<file path="src/rtl/sram_like_arbiter.sv">
// Purpose : shares one sram-like master port among NREQ sram-like requesters,
//           one transaction in flight at a time (grant -> address -> data).
// Latency : grant registered one cycle after s_req; s_addr_ok/s_data_ok are
//           same-cycle pass-throughs of m_addr_ok/m_data_ok; one IDLE bubble
//           between transactions.
// Backpressure: m_addr_ok low holds m_req and all m_* fields stable; losers of
//           arbitration wait with s_req high and see no ack.
//
// Ports:
//   clock, resetn           clock and synchronous active-low reset
//   s_req/s_wr/s_size/...   per-requester request slots (slot i at [W*i +: W])
//   s_addr_ok, s_data_ok    one-hot acks, only to the current owner
//   s_rdata                 shared read data, valid with s_data_ok
//   m_*                     single master-side sram-like port
//
// Configuration: ARB_ROUND_ROBIN_EN selects round-robin arbitration; when
//   undefined, lowest index wins and no rotation pointer exists.

module sram_like_arbiter #(
  parameter int NREQ = 3,
  parameter int AW   = 64,
  parameter int DW   = 64
) (
  input  logic                 clock,
  input  logic                 resetn,
  input  logic [NREQ-1:0]      s_req,
  input  logic [NREQ-1:0]      s_wr,
  input  logic [3*NREQ-1:0]    s_size,
  input  logic [AW*NREQ-1:0]   s_addr,
  input  logic [DW*NREQ-1:0]   s_wdata,
  output logic [NREQ-1:0]      s_addr_ok,
  output logic [NREQ-1:0]      s_data_ok,
  output logic [DW-1:0]        s_rdata,
  output logic                 m_req,
  output logic                 m_wr,
  output logic [2:0]           m_size,
  output logic [AW-1:0]        m_addr,
  output logic [DW-1:0]        m_wdata,
  input  logic                 m_addr_ok,
  input  logic                 m_data_ok,
  input  logic [DW-1:0]        m_rdata
);

  localparam int IW = (NREQ > 1) ? $clog2(NREQ) : 1;

  typedef enum logic [1:0] {
    IDLE = 2'd0,
    ADDR = 2'd1,
    DATA = 2'd2
  } state_t;

  state_t          state_q, state_d;
  logic [IW-1:0]   owner_q, owner_d;
  logic            wr_q, wr_d;
  logic [2:0]      size_q, size_d;
  logic [AW-1:0]   addr_q, addr_d;
  logic [DW-1:0]   wdata_q, wdata_d;

  logic [IW-1:0]   rr_base;
  logic [IW-1:0]   scan_idx;
  logic            win_vld;
  logic [IW-1:0]   win_idx;

`ifdef ARB_ROUND_ROBIN_EN
  logic [IW-1:0]   rr_ptr_q, rr_ptr_d;
  assign rr_base = rr_ptr_q;
`else
  // Fixed priority is the round-robin scan anchored permanently at slot 0.
  assign rr_base = '0;
`endif

  // Scan requesters starting at rr_base, wrapping modulo NREQ; first hit wins.
  always_comb begin
    win_vld  = 1'b0;
    win_idx  = '0;
    scan_idx = '0;
    for (int k = 0; k < NREQ; k++) begin
      scan_idx = IW'((int'(rr_base) + k) % NREQ);
      if (!win_vld && s_req[scan_idx]) begin
        win_vld = 1'b1;
        win_idx = scan_idx;
      end
    end
  end

  always_comb begin
    state_d = state_q;
    owner_d = owner_q;
    wr_d    = wr_q;
    size_d  = size_q;
    addr_d  = addr_q;
    wdata_d = wdata_q;
`ifdef ARB_ROUND_ROBIN_EN
    rr_ptr_d = rr_ptr_q;
`endif
    unique case (state_q)
      IDLE: begin
        // The winner's fields are captured here, so the requester may change
        // them after s_addr_ok without disturbing the master side.
        if (win_vld) begin
          state_d = ADDR;
          owner_d = win_idx;
          wr_d    = s_wr[win_idx];
          size_d  = s_size[int'(win_idx)*3 +: 3];
          addr_d  = s_addr[int'(win_idx)*AW +: AW];
          wdata_d = s_wdata[int'(win_idx)*DW +: DW];
        end
      end
      ADDR: begin
        if (m_addr_ok) state_d = DATA;
      end
      DATA: begin
        if (m_data_ok) begin
          state_d = IDLE;
`ifdef ARB_ROUND_ROBIN_EN
          rr_ptr_d = (owner_q == IW'(NREQ-1)) ? '0 : owner_q + 1'b1;
`endif
        end
      end
      default: state_d = IDLE;
    endcase
  end

  always_ff @(posedge clock) begin
    if (!resetn) begin
      state_q <= IDLE;
      owner_q <= '0;
      wr_q    <= 1'b0;
      size_q  <= '0;
      addr_q  <= '0;
      wdata_q <= '0;
    end else begin
      state_q <= state_d;
      owner_q <= owner_d;
      wr_q    <= wr_d;
      size_q  <= size_d;
      addr_q  <= addr_d;
      wdata_q <= wdata_d;
    end
  end

`ifdef ARB_ROUND_ROBIN_EN
  always_ff @(posedge clock) begin
    if (!resetn) rr_ptr_q <= '0;
    else         rr_ptr_q <= rr_ptr_d;
  end
`endif

  // Acks are gated by state, so stray master handshakes never reach anyone.
  always_comb begin
    s_addr_ok = '0;
    s_data_ok = '0;
    if ((state_q == ADDR) && m_addr_ok) s_addr_ok[owner_q] = 1'b1;
    if ((state_q == DATA) && m_data_ok) s_data_ok[owner_q] = 1'b1;
  end

  assign m_req   = (state_q == ADDR);
  assign m_wr    = wr_q;
  assign m_size  = size_q;
  assign m_addr  = addr_q;
  assign m_wdata = wdata_q;
  assign s_rdata = m_rdata;

`ifndef SYNTHESIS
  // A data return with no transaction waiting for it points at a bridge bug.
  spurious_data_ok_a: assert property (@(posedge clock) disable iff (!resetn)
    !(m_data_ok && (state_q != DATA)))
    else $warning("m_data_ok outside DATA state, ignored");
`endif

endmodule

</file>
<file path="config.mk">
export PLATFORM = ihp-sg13g2
export DESIGN_NAME = sram_like_arbiter
export DESIGN_NICKNAME = d
export VERILOG_FILES = /design/src/rtl/sram_like_arbiter.sv
export SDC_FILE = /design/constraint.sdc
export NUM_CORES = 1
export LEC_CHECK = 0
export BUFFER_PORTS_ARGS = -buffer_cell sg13g2_buf_2
export CAP_MARGIN = 5
export CORE_AREA = 18 18 210 213
export DETAILED_ROUTE_END_ITERATION = 6
export DIE_AREA = 0 0 228 231
export PLACE_DENSITY = 0.78
export SLEW_MARGIN = 30
export SYNTH_ARGS = -nofsm -noshare
export SYNTH_HDL_FRONTEND = slang
export SYNTH_SLANG_ARGS = --single-unit
</file>
<file path="constraint.sdc">
create_clock -name clock -period 1.3 [get_ports clock]
set_input_delay 0.065 -clock clock [delete_from_list [all_inputs] [get_ports clock]]
set_output_delay 0.065 -clock clock [all_outputs]
set_load 0.02 [all_outputs]
</file>
==> results of run 1 <==
[cell usage after synthesis, types with 2 or more instances]
| master | count | area, um2 |
|---|---|---|
| a22oi_1 | 133 | 1440 |
| buf_8 | 18 | 425 |
| buf_4 | 27 | 392 |
| dfrbpq_1 | 136 | 6660 |
| nor2b_1 | 5 | 45.4 |
| o21ai_1 | 267 | 2420 |
| nand2_1 | 265 | 1920 |
| buf_16 | 12 | 544 |
| inv_1 | 2 | 10.9 |
| nor3_1 | 4 | 36.3 |
| a21oi_1 | 134 | 1220 |
| nor2_1 | 4 | 29.0 |
| nand3b_1 | 2 | 25.4 |
| buf_2 | 49 | 445 |
| buf_1 | 79 | 573 |
[flip-flops by register name, indices dropped and copies added, names as in the netlist]
signal	flops
m_size	3
owner_q	2
state_q	2
m_wr	1
m_addr	64
m_wdata	64
[power groups by stage]
| stage | Clock (mW) | Sequential (mW) | Combinational (mW) |
|---|---|---|---|
| floorplan | 0 | 6.77 | 1.41 |
| global placement | 0 | 6.52 | 2.52 |
| detailed placement | 0 | 6.54 | 2.57 |
| CTS | 5.30 | 6.50 | 2.99 |
| global route | 5.56 | 6.54 | 3.43 |
| finish | 5.27 | 6.51 | 3.22 |
[cell families (layout without fill, tap and decap cells)]
group,after synthesis,count (layout),share of synthesized area (%)
AOI/OAI and AO/OA,535,535,31.3
buffers and inverters,188,1023,14.7
DFF,136,136,40.9
other,1,136,0.0446
and+or+nand+nor,284,284,13.0
[what timing repair did]
action                                  CTS  global route
setup buffers                             0             1
gates resized for setup                   0            12
hold buffers                            185            27
endpoints found under the setup margin    0            20
hold endpoints to repair                136            15
[layer usage]
metal | vias to the layer above | track usage, % | share of wire, %
Metal4 | 16 | 1.16 | 10
Metal5 | - | 0.152 | 0.39
Metal3 | 990 | 22.0 | 40
Metal2 | 6221 | 38.6 | 49
Metal1 | 5901 | - | -
[area by class of cell]
type	count	share of cell area [%]
Clock inverter	8	0.163
Inverter	3	0.0679
Timing Repair Buffer	963	38.5
Multi-Input combinational cell	819	27.0
Tie cell	136	3.69
Sequential cell	136	24.9
Clock buffer	49	5.63
[worst paths after layout]
kind                                              start                       end  slack (ns)  cells after the start
worst max-delay path                           s_req[1]  m_wdata[16]$_SDFFE_PN0P_        0.06                     11
worst min-delay path                        s_addr[106]   m_addr[42]$_SDFFE_PN0P_        0.02                      5
worst max register to register  state_q[1]$_SDFFE_PN0P_  m_wdata[45]$_SDFFE_PN0P_        0.11                      7
worst min register to register   m_size[0]$_SDFFE_PN0P_    m_size[0]$_SDFFE_PN0P_        0.33                      2
[worst max-delay path: stages]
cell and delay, ns:
buf_2 0.12, buf_8 0.11, buf_8 0.09, buf_8 0.09, buf_2 0.08, buf_2 0.12
nand2_1 0.07, o21ai_1 0.05, a22oi_1 0.10, dlygate4sd3_1 0.43, a21oi_1 0.13
==> flow_summary.json, run 1 <==
{
  "outcome": "complete, but fails checks",
  "violations": "max-fanout violations",
  "worstMarginPinSlew_ns": 0.210,
  "clockBufferDepth": 3,
  "drive_gt1_share_pct": 31.2,
  "dp_cells": 1844,
  "ant_nets": 0,
  "drt_iter0_markers": 1392,
  "dr_wl_metal3_mm": 26.7,
  "p_int_mw": 11.5,
  "antenna_found_initial": 0,
  "peakVddDrop_mv": 21.5,
  "dieArea_um2": 52700,
  "insertion_delay_ns": 0.38,
  "core_um2": 36900,
  "cts_made_buffers": 49,
  "cts.htree.levels": 5,
  "crit_arrival_ns": 1.46,
  "pre_cts_ws_ns": 0.0852,
  "ys_seq_elements": 136,
  "cts_tree": "built",
  "netlist_area_um2": 16300,
  "switchingPower_mw": 3.52,
  "synthToLayoutAreaGrowth_pct": 64.2,
  "max_freq_mhz": 809,
  "layout.cells.most_common": "buf_2",
  "leakagePower_nw": 919,
  "multiInputGateArea_um2": 7220,
  "via_per_inst": 6.21,
  "route.detailed.drc": 0,
  "start_util_pct": 44.1,
  "finalSetupTns_ns": 0,
  "seq_area_frac_synth_pct": 40.9,
  "cp-start-kind": "input pin",
  "wl_metal4_mm": 6.66,
  "clk_pin_slew_ns": 0.03,
  "syn-mean-instance-area_um2": 14.2,
  "grt_pass1_wl_mm": 90.9,
  "yosys_warnings": 1,
  "ys.flop_type": "dfrbpq_1",
  "grt_overflow": 0,
  "post-route-min-period_ns": 1.24,
  "gp_congestion": 0.614,
  "p_per_area_nw_per_um2": 561,
  "dr.pass1.iters": 5,
  "nFillCells": 1554,
  "hold_path_class": "input pin to flip-flop",
  "num_rows": 51,
  "hpwl_mm": 45.1,
  "wire_per_inst_um": 31.3,
  "endpoint_kind": "flip-flop",
  "nNetsFinal": 2575,
  "placed_area_um2": 21700,
  "ios": 670,
  "port_buffers": 541,
  "final_area_um2": 26700,
  "max_slew_margin_pct": 91.6,
  "drv_cap": 0,
  "period_share_pct": 95.0,
  "skew_ns": 0.0156,
  "slew_violations": 0,
  "synth_cells": 1144,
  "pwr-share-seq_pct": 43.4,
  "power.total_mw": 15.0,
  "final_core_util_pct": 72.4,
  "metal2_length_mm": 32.5,
  "num_tap_cells": 0,
  "layout.cells.non_filler": 2114,
  "final_cell_mix": "buf_2, o21ai_1, nand2_1",
  "grt_max_degree": 17,
  "setup_ws_ns": 0.0645,
  "ys_types": 22,
  "ff_latch_area_um2": 6660,
  "cts_sinks": 136,
  "die_x_um": 228,
  "path_class": "input pin to flip-flop",
  "vias": 13128,
  "grt_use_total_pct": 15.0,
  "required_ns": 1.52,
  "num_antenna_cells": 0,
  "root_buffer": "buf_8",
  "finalSetupViolCount": 0,
  "path_max_fanout": 8,
  "drt_wl_total_mm": 66.1,
  "drv_fanout": 1,
  "grt_pass1_vias": 12088,
  "power_frac_comb_pct": 21.5,
  "switching_share_pct": 23.4,
  "hold_viol": 0,
  "die_h_um": 231,
  "clkPwrFrac_pct": 35.1,
  "hold-worst-slack_ns": 0.0235
}
Power figures use the tool's default switching activity.
==> run 2: changes to the inputs <==
Settings changed: BUFFER_PORTS_ARGS -buffer_cell sg13g2_buf_2 to -buffer_cell sg13g2_buf_4, CORE_AREA 18 18 210 213 to 18 18 219 222, DIE_AREA 0 0 228 231 to 0 0 237 240, PLACE_DENSITY 0.78 to 0.75.
Clock period 1.3 ns to 1.1 ns, I/O delays scaled along.
==> flow_summary.json, run 2 (synthesized netlist as in run 1, its figures left out) <==
{
  "num_tap_cells": 0,
  "start_util_pct": 40.5,
  "nNetsFinal": 2574,
  "peakVddDrop_mv": 14.1,
  "root_buffer": "buf_8",
  "finalSetupViolCount": 0,
  "grt_overflow": 0,
  "path_max_fanout": 4,
  "path_class": "flip-flop to output pin",
  "max_freq_mhz": 929,
  "finalSetupTns_ns": 0,
  "top_usage_layer": "Metal2",
  "layout.cells.most_common": "buf_4",
  "drv_cap": 0,
  "slowest_stage": "dfrbpq_2",
  "outcome": "complete, but fails checks",
  "grt_use_total_pct": 14.7,
  "dr.pass1.iters": 5,
  "endpoint_kind": "output pin",
  "required_ns": 1.04,
  "globalRoutemetal3Util_pct": 21.6,
  "final_cell_mix": "buf_4, o21ai_1, nand2_1",
  "worstMarginPinSlew_ns": 0.199,
  "rsz0062_at_grt": "yes",
  "wire_per_inst_um": 31.0,
  "leakagePower_nw": 994,
  "clockBufferDepth": 3,
  "post-route-min-period_ns": 1.08,
  "r2r_setup_slack_ns": 0.06,
  "placed_area_um2": 25000,
  "drive_gt1_share_pct": 32.7,
  "crit_family": "simple AND/OR/NAND/NOR gates",
  "synthToLayoutAreaGrowth_pct": 84.0,
  "crit_arrival_ns": 1.02,
  "hpwl_mm": 48.2,
  "drt_iter0_markers": 1105,
  "num_antenna_cells": 0,
  "grt_pass1_wl_mm": 94.9,
  "cp-start-kind": "flip-flop",
  "num_rows": 53,
  "max_slew_margin_pct": 92.1,
  "power.total_mw": 18.3,
  "final_area_um2": 30000,
  "insertion_delay_ns": 0.37,
  "core_um2": 40200,
  "ant_nets": 0,
  "via_per_inst": 5.84,
  "grt_max_degree": 17,
  "hold_path_class": "input pin to flip-flop",
  "die_x_um": 237,
  "dieArea_um2": 56900,
  "p_per_area_nw_per_um2": 611,
  "cts.htree.levels": 5,
  "antenna_found_initial": 0,
  "port_buffers": 541,
  "cts_made_buffers": 49,
  "critPathBufInv": 1,
  "skew_ns": 0.00486,
  "metal4_usage_pct": 0.898,
  "period_share_pct": 97.9,
  "nFillCells": 1688,
  "use_metal2_pct": 37.6,
  "path_cells": "nor2b_2, nand2_2, nor3_2, buf_4",
  "route.detailed.drc": 0,
  "hold_viol": 0,
  "grt_pass1_vias": 12278,
  "slowest_delay_ns": 0.19,
  "drt_wl_total_mm": 65.5,
  "die_h_um": 240,
  "drv_fanout": 1,
  "clk_pin_slew_ns": 0.03,
  "gp_congestion": 0.598,
  "cts_tree": "built",
  "vias": 12341,
  "violations": "max-fanout violations",
  "cts_sinks": 136,
  "ios": 670,
  "slew_violations": 0
}
-- run 2: cell types whose count changed in the layout (fill, tap and decap cells not counted), sizes merged --
| cell | previous run | this run |
|---|---|---|
| dlygate4sd3 | 212 | 193 |
| buf | 800 | 818 |
-- run 2: power by group --
part	internal (mW)	switching, mW	total, mW
combinational	2.38	2.04	4.42
sequential	7.45	0.262	7.72
clock	4.33	1.83	6.16
-- run 2: worst paths after layout --
kind,startpoint,endpoint,cells past startpoint
hold reg to reg,m_wdata[54]$_SDFFE_PN0P_,m_wdata[54]$_SDFFE_PN0P_,2
hold / removal,s_addr[40],m_addr[40]$_SDFFE_PN0P_,3
setup / recovery,state_q[0]$_SDFFE_PN0P_,s_addr_ok[0],4
setup reg to reg,state_q[1]$_SDFFE_PN0P_,m_addr[63]$_SDFFE_PN0P_,7
-- run 2: tightest hold or removal path, cell delays in order --
cell and delay, ns:
buf_4 0.06, a22oi_1 0.13, a21oi_1 0.10
-- run 2: final cells by class --
type | count | area (um2) | share of cell area, %
Clock inverter | 8 | 43.5 | 0.145
Multi-Input combinational cell | 819 | 7250 | 24.2
Clock buffer | 49 | 1500 | 5.02
Inverter | 3 | 18.1 | 0.0606
Sequential cell | 136 | 6670 | 22.3
Tie cell | 136 | 987 | 3.30
Timing Repair Buffer | 962 | 13500 | 45.0
-- run 2: per-stage QoR --
stage | cells | hold WS, ns | util, % | setup slack [ns]
CTS | 2112 | 0.0000301 | 74.1 | 0.0133
finish | 2113 | 0.0147 | 74.5 | 0.0232
floorplan | 1279 | 0.183 | - | 0.197
global placement | 1855 | 0.110 | 62.2 | 0.0331
global route | 2113 | 0.00845 | 74.5 | -0.0440
detailed placement | 1859 | 0.110 | 62.2 | -0.630
-- run 2: what timing repair did --
item,in CTS,in global routing
setup buffers,2,2
gates resized for setup,9,34
endpoints found under the hold margin,134,0
pin swaps,1,5
endpoints found under the setup margin,88,71
hold buffers,194,0
-- run 2: metal layers --
layer | part of all wire [%] | wire [um]
Metal2 | 52 | 34300
Metal3 | 41 | 26900
Metal4 | 6.4 | 4200
Metal5 | 0.27 | 178
